File: src/rtl/serial_adder.sv
// serial_adder: bit-serial adder built from one full-adder cell and a
// registered carry. Adds two WIDTH-bit operands plus a carry-in, LSB first,
// one bit per clock, behind a start/ready/done handshake.
module serial_adder #(
   parameter int WIDTH = 8
) (
   input  logic             clk,
   input  logic             rst_n,
   input  logic             start,
   input  logic [WIDTH-1:0] a,
   input  logic [WIDTH-1:0] b,
   input  logic             cin,
   output logic             ready,
   output logic             busy,
   output logic             done,
   output logic [WIDTH-1:0] sum,
   output logic             cout
);

   // Counter must hold 0..WIDTH-1; keep at least one bit for WIDTH=1.
   localparam int            CW   = (WIDTH > 1) ? $clog2(WIDTH) : 1;
   localparam logic [CW-1:0] LAST = CW'(WIDTH - 1);

   typedef enum logic [1:0] {
      IDLE  = 2'd0,
      SHIFT = 2'd1,
      DONE  = 2'd2
   } state_t;

   state_t           state_r;
   logic [CW-1:0]    cnt_r;
   logic [WIDTH-1:0] a_sh_r;
   logic [WIDTH-1:0] b_sh_r;
   logic [WIDTH-1:0] sum_sh_r;
   logic             carry_r;

   logic             s_bit_s;
   logic             c_bit_s;
   logic [WIDTH-1:0] sum_next_s;

   // Carry-out of a full adder: majority of its three inputs.
   function automatic logic majority(input logic x, input logic y, input logic z);
      return (x & y) | (x & z) | (y & z);
   endfunction

   // Full-adder cell on the current LSBs and the sum shift register's next value.
   always_comb begin
      s_bit_s                = a_sh_r[0] ^ b_sh_r[0] ^ carry_r;
      c_bit_s                = majority(a_sh_r[0], b_sh_r[0], carry_r);
      sum_next_s             = sum_sh_r >> 1;
      sum_next_s[WIDTH-1]    = s_bit_s;
   end

   // Control FSM, datapath shift registers and registered handshake/result outputs.
   always_ff @(posedge clk) begin
      if (!rst_n) begin
         state_r  <= IDLE;
         cnt_r    <= '0;
         a_sh_r   <= '0;
         b_sh_r   <= '0;
         sum_sh_r <= '0;
         carry_r  <= 1'b0;
         sum      <= '0;
         cout     <= 1'b0;
         ready    <= 1'b1;
         busy     <= 1'b0;
         done     <= 1'b0;
      end else begin
         case (state_r)
            IDLE: begin
               if (start) begin
                  a_sh_r  <= a;
                  b_sh_r  <= b;
                  carry_r <= cin;
                  cnt_r   <= '0;
                  state_r <= SHIFT;
                  ready   <= 1'b0;
                  busy    <= 1'b1;
                  done    <= 1'b0;
               end else begin
                  state_r <= IDLE;
                  ready   <= 1'b1;
                  busy    <= 1'b0;
                  done    <= 1'b0;
               end
            end
            SHIFT: begin
               a_sh_r   <= a_sh_r >> 1;
               b_sh_r   <= b_sh_r >> 1;
               sum_sh_r <= sum_next_s;
               carry_r  <= c_bit_s;
               cnt_r    <= cnt_r + CW'(1);
               if (cnt_r == LAST) begin
                  // Last bit: publish the full result together with the final carry.
                  sum     <= sum_next_s;
                  cout    <= c_bit_s;
                  state_r <= DONE;
                  ready   <= 1'b0;
                  busy    <= 1'b0;
                  done    <= 1'b1;
               end else begin
                  state_r <= SHIFT;
                  ready   <= 1'b0;
                  busy    <= 1'b1;
                  done    <= 1'b0;
               end
            end
            DONE: begin
               state_r <= IDLE;
               ready   <= 1'b1;
               busy    <= 1'b0;
               done    <= 1'b0;
            end
            default: begin
               state_r <= IDLE;
               cnt_r   <= '0;
               ready   <= 1'b1;
               busy    <= 1'b0;
               done    <= 1'b0;
            end
         endcase
      end
   end

endmodule

File: config.mk
export PLATFORM = asap7
export DESIGN_NAME = serial_adder
export DESIGN_NICKNAME = d
export VERILOG_FILES = /design/src/rtl/serial_adder.sv
export SDC_FILE = /design/constraint.sdc
export NUM_CORES = 1
export LEC_CHECK = 0
export ABC_CLOCK_PERIOD_IN_PS = 310
export BUFFER_PORTS_ARGS = -buffer_cell BUFx2_ASAP7_75t_R
export CORE_MARGIN = 0.5
export CORE_UTILIZATION = 50
export CORNER = BC
export CTS_BUF_LIST = BUFx16f_ASAP7_75t_R
export DETAILED_ROUTE_END_ITERATION = 8
export GPL_TIMING_DRIVEN = 1
export PLACE_DENSITY = 0.78
export REMOVE_ABC_BUFFERS = 1
export SKIP_LAST_GASP = 1
export SYNTH_ARGS = -nofsm -noshare
export SYNTH_HDL_FRONTEND = slang
export SYNTH_SLANG_ARGS = --single-unit
File: constraint.sdc
# times in ps, capacitances in fF
create_clock -name clk -period 310 [get_ports clk]
set_clock_uncertainty 10 [all_clocks]
set_input_delay 46.5 -clock clk [delete_from_list [all_inputs] [get_ports clk]]
set_output_delay 46.5 -clock clk [all_outputs]
set_load 0.5 [all_outputs]
==> reports/metrics.cfg, run 1 <==
[run_status]
outcome = finished clean

[setup_path]
crit_arrival_ps = 196
cp.required_ps = 321
cp_cell_sequence = AND3x1 -> OA211x2
cpMaxStageDelayCell = AND3x1
crit_family = simple AND/OR/NAND/NOR gates
path_buf_inv = 0
worst_setup_path_end_kind = flip-flop
slowest_delay_ps = 69
critPathKind = flip-flop to flip-flop
worst_setup_path_start_kind = flip-flop
path_max_fanout = 20

[die]
die_area_um2 = 70.4
num_io_pins = 32
die_h_um = 8.39
coreArea_um2 = 53.5
initial_utilization = 0.510
die_width_um = 8.39
rows = 27

[cts]
cts_setup_buffers = 0
cts_buffer_depth = 2
cts_buffers = 5
tritoncts = built
cts_resized = 0
clkSinkCount = 40
clockRootBuffer = BUFx16f
cts_hold_buf = 0
clk_latency_ps = 31
cts_max_level = 2
clkSlewWorstSetupHoldPaths_ps = 8

[logic_synthesis]
seq_area_frac_synth = 0.427
yosys.area.top_type = DFFHQNx1
syn-cell-area_um2 = 27.3
synth.area.top_cells = DFFHQNx1 (43%), OAI22x1 (9.1%), AO221x1 (8.0%)
synth_cells = 201
async_flop_share = 0
ys.flop_type = DFFHQNx1
ys_ff_latch = 40
synth_top_cells_by_count = INVx1 (42), DFFHQNx1 (40), OA211x2 (17), OAI22x1 (17), AOI21x1 (16)
yosysMostFrequentCell = INVx1
postSynthAreaPerCell_um2 = 0.136
synth_cell_type_count = 26
synth_top_area_share = 0.427
ys_warn_count = 1

[power_and_ir_drop]
switchingPower_uw = 120
internal_power_uw = 386
share_comb_of_total_power = 0.124
power_switching_share = 0.238
clockPowerShare = 0.445
vdd_ir_drop_max_mv = 3.95
p_leak_nw = 18.1
seqPwrFrac = 0.430
p_per_area_nw_per_um2 = 16000

[timing]
rsz0062_at_grt = no
setup_viol = 0
tightestPinTransition_ps = 117
max_slew_margin = 0.635
final.period_utilization = 0.598
tns_ps = 0
drv_slew = 0
hold_viol = 0
fmax_ghz = 5.40
holdWs_ps = 21.9
finalCriticalPeriod_ps = 185

[global_routing]
grt_max_degree = 28
grt_pass1_wl_um = 724
grt_usage = 0.0821
overflow = 0
grt_pass1_vias = 1726

[route]
dr.pass1.iters = 2
via_count = 1838
m3_length_um = 201
wl_per_cell_um = 1.46
antenna_left = 0
top_layer_used = M5
drc = 0
postRouteWirelength_um = 410
m2Wirelength_um = 169
avgViaCountPerCell = 6.56
drtIter0Drc = 52
m4_length_um = 28

[placement]
place_inst = 273
hpwl_um = 264
gp_congestion = 0.503
io_buffers = 31

[layout]
syn2layout_area_growth_pct = 15.7
seqCellArea_um2 = 11.7
drive_gt1_frac = 0.305
multi_input_comb_area_um2 = 12.3
instances_no_fill = 280
fillers = 299
final_util = 0.591
antennaDiodeCount = 0
layout.nets = 247

[run]
maxCapViolations = 0

[worst_hold_path]
hp-class = input port to flip-flop

tightest hold or removal path, delay by kind of cell:
| family | cells | cell delay [ps] |
|---|---|---|
| compound gates | 2 | 16 |
| buf+inv | 1 | 11 |
layout make-up:
type                            instances  area share
Timing Repair Buffer                   33      0.0770
Sequential cell                        40       0.369
Inverter                               44      0.0622
Clock buffer                            5      0.0507
Tap cell                               54      0.0498
Clock inverter                          2     0.00323
Multi-Input combinational cell        102       0.388
registers in the layout, summed over array words and instances, names as in the netlist, 2 cells and up:
name      flops
sum_sh_r      7
b_sh_r        8
sum           8
state_r       2
cnt_r         3
a_sh_r        8
power by group through the flow:
stage               clock, mW  combinational [mW]  sequential [mW]
CTS                     0.227              0.0630            0.218
global placement            0              0.0625            0.222
detailed placement          0              0.0627            0.222
floorplan                   0              0.0446            0.224
global route            0.233              0.0661            0.218
finish                  0.225              0.0628            0.218
per-stage QoR:
stage	setup slack (ps)	power, mW	area (µm²)
CTS	124	0.508	31.6
floorplan	61.4	0.269	25.9
detailed placement	118	0.285	29.9
finish	125	0.506	31.6
global route	119	0.517	31.6
global placement	117	0.284	29.9
final timing paths:
kind / from / endpoint / slack (ps) / cells after the start
max: state_r[1] / sum[7] / 125 / 2
max reg2reg: state_r[1] / sum[7] / 125 / 2
min reg2reg: cnt_r[2] / state_r[0] / 39 / 2
min: a[5] / a_sh_r[5] / 22 / 3
cells by family after synthesis:
logic type	count (synthesis)	share of synthesized area
compound gates	72	0.339
buf+inv	59	0.124
flops	40	0.427
simple gates	29	0.102
fa+ha+maj	1	0.00747
per-layer routing:
metal	track usage	vias to the layer above
M7	0	-
M6	0	0
M5	0.0245	0
M4	0.0253	15
M3	0.162	92
M2	0.187	986
M1	-	745
placed cells by master, fill, tap and decap left out:
cell type	count
INVx1	43
DFFHQNx1	40
BUFx2	31
OA211x2	17
OAI22x1	17
AOI21x1	16
AO221x1	15
NAND2x1	10
OR3x1	6
BUFx16f	5
AND2x2	4
AND3x1	3
AND2x4	2
AO21x1	2
INVx2	2
AO32x1	2
OA21x2	2
BUFx3	2
INVx3	1
NAND2x2	1
NOR3x1	1
OR2x2	1
AND4x1	1
AO33x2	1
FAx1	1
(Power assumes the default switching activity.)
==> run 2, diff against run 1 <==
--- a/config.mk
+++ b/config.mk
@@ -5,7 +5,7 @@
 export SDC_FILE = /design/constraint.sdc
 export NUM_CORES = 1
 export LEC_CHECK = 0
-export ABC_CLOCK_PERIOD_IN_PS = 310
+export ABC_CLOCK_PERIOD_IN_PS = 180
 export BUFFER_PORTS_ARGS = -buffer_cell BUFx2_ASAP7_75t_R
 export CORE_MARGIN = 0.5
 export CORE_UTILIZATION = 50
==> constraint.sdc (replaced) <==
# times in ps, capacitances in fF
create_clock -name clk -period 180 [get_ports clk]
set_clock_uncertainty 10 [all_clocks]
set_input_delay 27 -clock clk [delete_from_list [all_inputs] [get_ports clk]]
set_output_delay 27 -clock clk [all_outputs]
set_load 0.5 [all_outputs]
==> reports/metrics.cfg, run 2 (synthesized netlist as in run 1, its figures left out) <==
[run_status]
outcome = finished clean

[route]
m3_length_um = 198
antenna_left = 0
drtIter0Drc = 44
m2Wirelength_um = 168
m4_length_um = 36
wl_per_cell_um = 1.44
dr.pass1.iters = 3
postRouteWirelength_um = 413
avgViaCountPerCell = 6.40
drc = 0
via_count = 1837

[setup_path]
crit_arrival_ps = 172
cpMaxStageDelayCell = FAx1
worst_setup_path_end_kind = flip-flop
path_max_fanout = 2
worst_setup_path_start_kind = flip-flop
cp.required_ps = 191
crit_family = adder cells
slowest_delay_ps = 51
critPathKind = flip-flop to flip-flop
path_buf_inv = 1
cp_cell_sequence = INVx1 -> FAx1 -> NAND2x1 -> OA211x2

[layout]
final_cell_mix = INVx1 (43), DFFHQNx1 (40), BUFx2 (31)
fin_area_um2 = 32.4
layout.nets = 254
antennaDiodeCount = 0
final_common_cell = INVx1
syn2layout_area_growth_pct = 18.6
reg_top3 = a_sh_r (8), b_sh_r (8), sum (8)
drive_gt1_frac = 0.326

[cts]
clkSlewWorstSetupHoldPaths_ps = 8
cts_max_level = 2
clkSinkCount = 40
cts_hold_buf = 0
cts_setup_buffers = 0
cts_buffers = 5
clk_latency_ps = 31
clockRootBuffer = BUFx16f
cts_buffer_depth = 2
cts_resized = 0
tritoncts = built

[timing]
setup_slack_ps = 19.3
tns_ps = 0
rsz0062_at_grt = no
drv_slew = 0
holdWs_ps = 2.51
final.period_utilization = 0.893
fmax_ghz = 6.22
hold_viol = 0
setup_viol = 0
tightestPinTransition_ps = 67.9
finalCriticalPeriod_ps = 161
max_slew_margin = 0.788

[power_and_ir_drop]
vdd_ir_drop_max_mv = 8.07
p_leak_nw = 18.9
p_per_area_nw_per_um2 = 27000
total_power_uw = 875

[die]
rows = 27
die_area_um2 = 70.4
die_h_um = 8.39
coreArea_um2 = 53.5
initial_utilization = 0.510
die_width_um = 8.39
num_io_pins = 32

[global_routing]
grt_pass1_wl_um = 694
overflow = 0
grt_max_degree = 27
grt_pass1_vias = 1663
grt_usage = 0.0785

[placement]
placed_cell_area_um2 = 30.7
io_buffers = 31
post-place-ws_ps = 15.8
gp_congestion = 0.511
hpwl_um = 271

[run]
maxCapViolations = 0

[worst_hold_path]
hp-class = input port to flip-flop

[run 2: cell count changes in the layout (fill, tap and decap cells not counted)]
cell,change
BUFx3,+4
BUFx6f,+3
[run 2: per-layer routing]
layer | track usage | up-vias | share of wire
M7 | 0 | - | 0
M1 | - | 759 | -
M5 | 0.0239 | 0 | 0.024
M3 | 0.152 | 90 | 0.48
M2 | 0.178 | 971 | 0.41
M4 | 0.0295 | 17 | 0.087
M6 | 0 | 0 | 0
[run 2: power breakdown]
| group | leakage (nW) | switching (mW) | internal, mW | total, mW |
|---|---|---|---|---|
| Combinational | 10.8 | 0.0614 | 0.0496 | 0.111 |
| Clock | 1.68 | 0.133 | 0.256 | 0.389 |
| Sequential | 6.46 | 0.0139 | 0.361 | 0.375 |
| Total | 18.9 | 0.209 | 0.666 | 0.875 |
[run 2: final timing paths]
kind / from / to / slack (ps) / cells past startpoint
worst min register to register: a_sh_r[7] / a_sh_r[7] / 41 / 2
worst max register to register: b_sh_r[0] / sum[7] / 19 / 4
worst max-delay path: b_sh_r[0] / sum[7] / 19 / 4
worst min-delay path: a[5] / a_sh_r[5] / 3 / 3
[run 2: per-stage QoR]
step | util | std cells
after global placement | 0.574 | 280
after CTS | 0.605 | 287
after floorplan | - | 186
final | 0.605 | 287
after global routing | 0.605 | 287
after detailed placement | 0.574 | 280
[run 2: worst reg2reg max path, stage delays in order (launching register included)]
cell      delay, ps
DFFHQNx1         36
INVx1            17
FAx1             51
NAND2x1          17
OA211x2          21
[run 2: layout make-up]
type,count,area (µm²)
flip-flops and latches,40,11.7
clock buffers,5,1.60
repair buffers,40,3.22
fillers,280,21.1
inverters,44,1.97
well taps,54,1.57
clock inverters,2,0.102
multi-input cells,102,12.3
==> run 3, diff against run 2 <==
--- a/config.mk
+++ b/config.mk
@@ -5,16 +5,17 @@
 export SDC_FILE = /design/constraint.sdc
 export NUM_CORES = 1
 export LEC_CHECK = 0
+export ABC_AREA = 1
 export ABC_CLOCK_PERIOD_IN_PS = 180
 export BUFFER_PORTS_ARGS = -buffer_cell BUFx2_ASAP7_75t_R
-export CORE_MARGIN = 0.5
 export CORE_UTILIZATION = 50
 export CORNER = BC
 export CTS_BUF_LIST = BUFx16f_ASAP7_75t_R
 export DETAILED_ROUTE_END_ITERATION = 8
 export GPL_TIMING_DRIVEN = 1
-export PLACE_DENSITY = 0.78
+export PLACE_DENSITY = 0.77
 export REMOVE_ABC_BUFFERS = 1
+export SETUP_SLACK_MARGIN = 40.0
 export SKIP_LAST_GASP = 1
 export SYNTH_ARGS = -nofsm -noshare
 export SYNTH_HDL_FRONTEND = slang
==> reports/metrics.cfg, run 3 <==
[run_status]
outcome = finished clean

[logic_synthesis]
ys_warn_count = 1
postSynthAreaPerCell_um2 = 0.133
ys_ff_latch = 40
async_flop_share = 0
seq_area_frac_synth = 0.387
yosys.area.top_type = DFFHQNx1
syn-cell-area_um2 = 30.1
synth.area.top_cells = DFFHQNx1 (39%), AOI21x1 (18%), NOR3x1 (8.5%)
synth_cells = 227
ys.flop_type = DFFHQNx1
synth_cell_type_count = 20
synth_top_area_share = 0.387
yosysMostFrequentCell = AOI21x1
synth_top_cells_by_count = AOI21x1 (46), DFFHQNx1 (40), INVx1 (39)

[power_and_ir_drop]
vdd_ir_drop_max_mv = 8.55
p_per_area_nw_per_um2 = 24000
total_power_uw = 914
p_leak_nw = 23.1

[placement]
gp_congestion = 0.494
io_buffers = 31
post-place-ws_ps = 12.5
hpwl_um = 325
place_inst = 312

[global_routing]
busiest_layer = M2
grt_max_degree = 19
grt_usage = 0.0672
grt_use_m4 = 0.0219
overflow = 0
grt_pass1_wl_um = 823
grtUsagem2 = 0.151
grt_util_m3 = 0.121
grt_pass1_vias = 1924

[timing]
setup_viol = 0
tns_ps = 0
rsz0062_at_grt = yes
finalCriticalPeriod_ps = 149
fmax_ghz = 6.71
hold_viol = 0
setup_slack_ps = 31.0
max_slew_margin = 0.845
drv_slew = 0
tightestPinTransition_ps = 49.7
final.period_utilization = 0.828

[route]
postRouteWirelength_um = 488
dr.pass1.iters = 2
avgViaCountPerCell = 5.89
via_count = 1984
drc = 0
wl_per_cell_um = 1.45
antenna_left = 0
drtIter0Drc = 29

[setup_path]
r2r_setup_slack_ps = 31
worst_setup_path_end_kind = flip-flop
cp.required_ps = 189
path_max_fanout = 15
crit_arrival_ps = 158
crit-reg2reg-launch = state_r[1]
critPathKind = flip-flop to flip-flop
reg2reg_to = a_sh_r[5]
worst_setup_path_start_kind = flip-flop
r2r_cells = 5

[cts]
clkSlewWorstSetupHoldPaths_ps = 9
clk_latency_ps = 31
cts_buffers = 5
clkSinkCount = 40
clockRootBuffer = BUFx16f
cts_buffer_depth = 2
tritoncts = built
cts_hold_buf = 0
cts_max_level = 2

[die]
die_width_um = 9.76
die_h_um = 9.76
num_io_pins = 32
die_area_um2 = 95.2
coreArea_um2 = 58.4
rows = 28
initial_utilization = 0.516

[layout]
syn2layout_area_growth_pct = 26.4
instances_no_fill = 337
fillers = 283
drive_gt1_frac = 0.299
final_cell_mix = AOI21x1 (46), DFFHQNx1 (39), INVx1 (38)
final_common_cell = AOI21x1
antennaDiodeCount = 0
reg_top3 = a_sh_r (8), b_sh_r (8), sum (8)
layout.nets = 301
final_util = 0.652

[worst_hold_path]
min_to = b_sh_r[4]
min_path_cells = 3
hp-class = input port to flip-flop
hp-start = b[4]

[run]
maxCapViolations = 0

run 3: cell type report:
| cell class | count | area, µm² | share of cell area |
|---|---|---|---|
| flip-flops and latches | 40 | 11.7 | 0.307 |
| well taps | 56 | 1.63 | 0.0429 |
| clock buffers | 5 | 1.60 | 0.0421 |
| repair buffers | 61 | 5.51 | 0.145 |
| inverters | 41 | 1.95 | 0.0513 |
| clock inverters | 3 | 0.146 | 0.00383 |
| multi-input cells | 131 | 15.5 | 0.408 |
run 3: routing by layer:
metal	vias to the layer above	routed length, µm
M7	-	0
M6	0	0
M5	0	28
M4	20	34
M3	90	222
M2	1052	203
M1	822	-
run 3: critical path, cell delays in order (launching register included):
cell and delay [ps]:
DFFHQNx1 48, INVx4 9, BUFx4f 25, NOR3x1 17, AOI21x1 10, AOI21x1 9
run 3: kinds of logic after synthesis:
group | count (synthesis) | synth area share
flops | 40 | 0.387
xor+xnor | 1 | 0.00533
buf+inv | 56 | 0.107
fa+ha+maj | 1 | 0.00678
compound gates | 69 | 0.260
simple gates | 60 | 0.234
run 3: worst max path at each step:
| stage | from | end | slack [ps] | cells past startpoint |
|---|---|---|---|---|
| global route | state_r[1] | a_sh_r[7] | 28 | 6 |
| global placement | state_r[0] | b_sh_r[1] | 14 | 5 |
| CTS | state_r[0] | sum_sh_r[7] | 34 | 6 |
| floorplan | state_r[0] | state_r[0] | -92 | 4 |
| finish | state_r[1] | a_sh_r[5] | 31 | 5 |
| detailed placement | state_r[0] | b_sh_r[0] | 13 | 5 |
run 3: power breakdown:
| group | internal, mW | total (mW) | switching (mW) |
|---|---|---|---|
| logic | 0.0648 | 0.145 | 0.0806 |
| clock network | 0.257 | 0.393 | 0.136 |
| registers | 0.361 | 0.375 | 0.0146 |
| total | 0.682 | 0.914 | 0.231 |
run 3: per-stage QoR:
step | instance area (µm²) | hold slack [ps]
detailed placement | 33.9 | 26.3
global route | 38.1 | 0.928
CTS | 37.8 | 1.00
global placement | 33.9 | 26.0
finish | 38.1 | 0.777
floorplan | 28.8 | 11.6
run 3: repair_timing:
action | 4_1_cts | 5_1_grt
cloned | 1 | 0
gates resized for setup | 22 | 2
setup buffers | 14 | 2
setup endpoints to repair | 40 | 39
pin swaps | 4 | 2
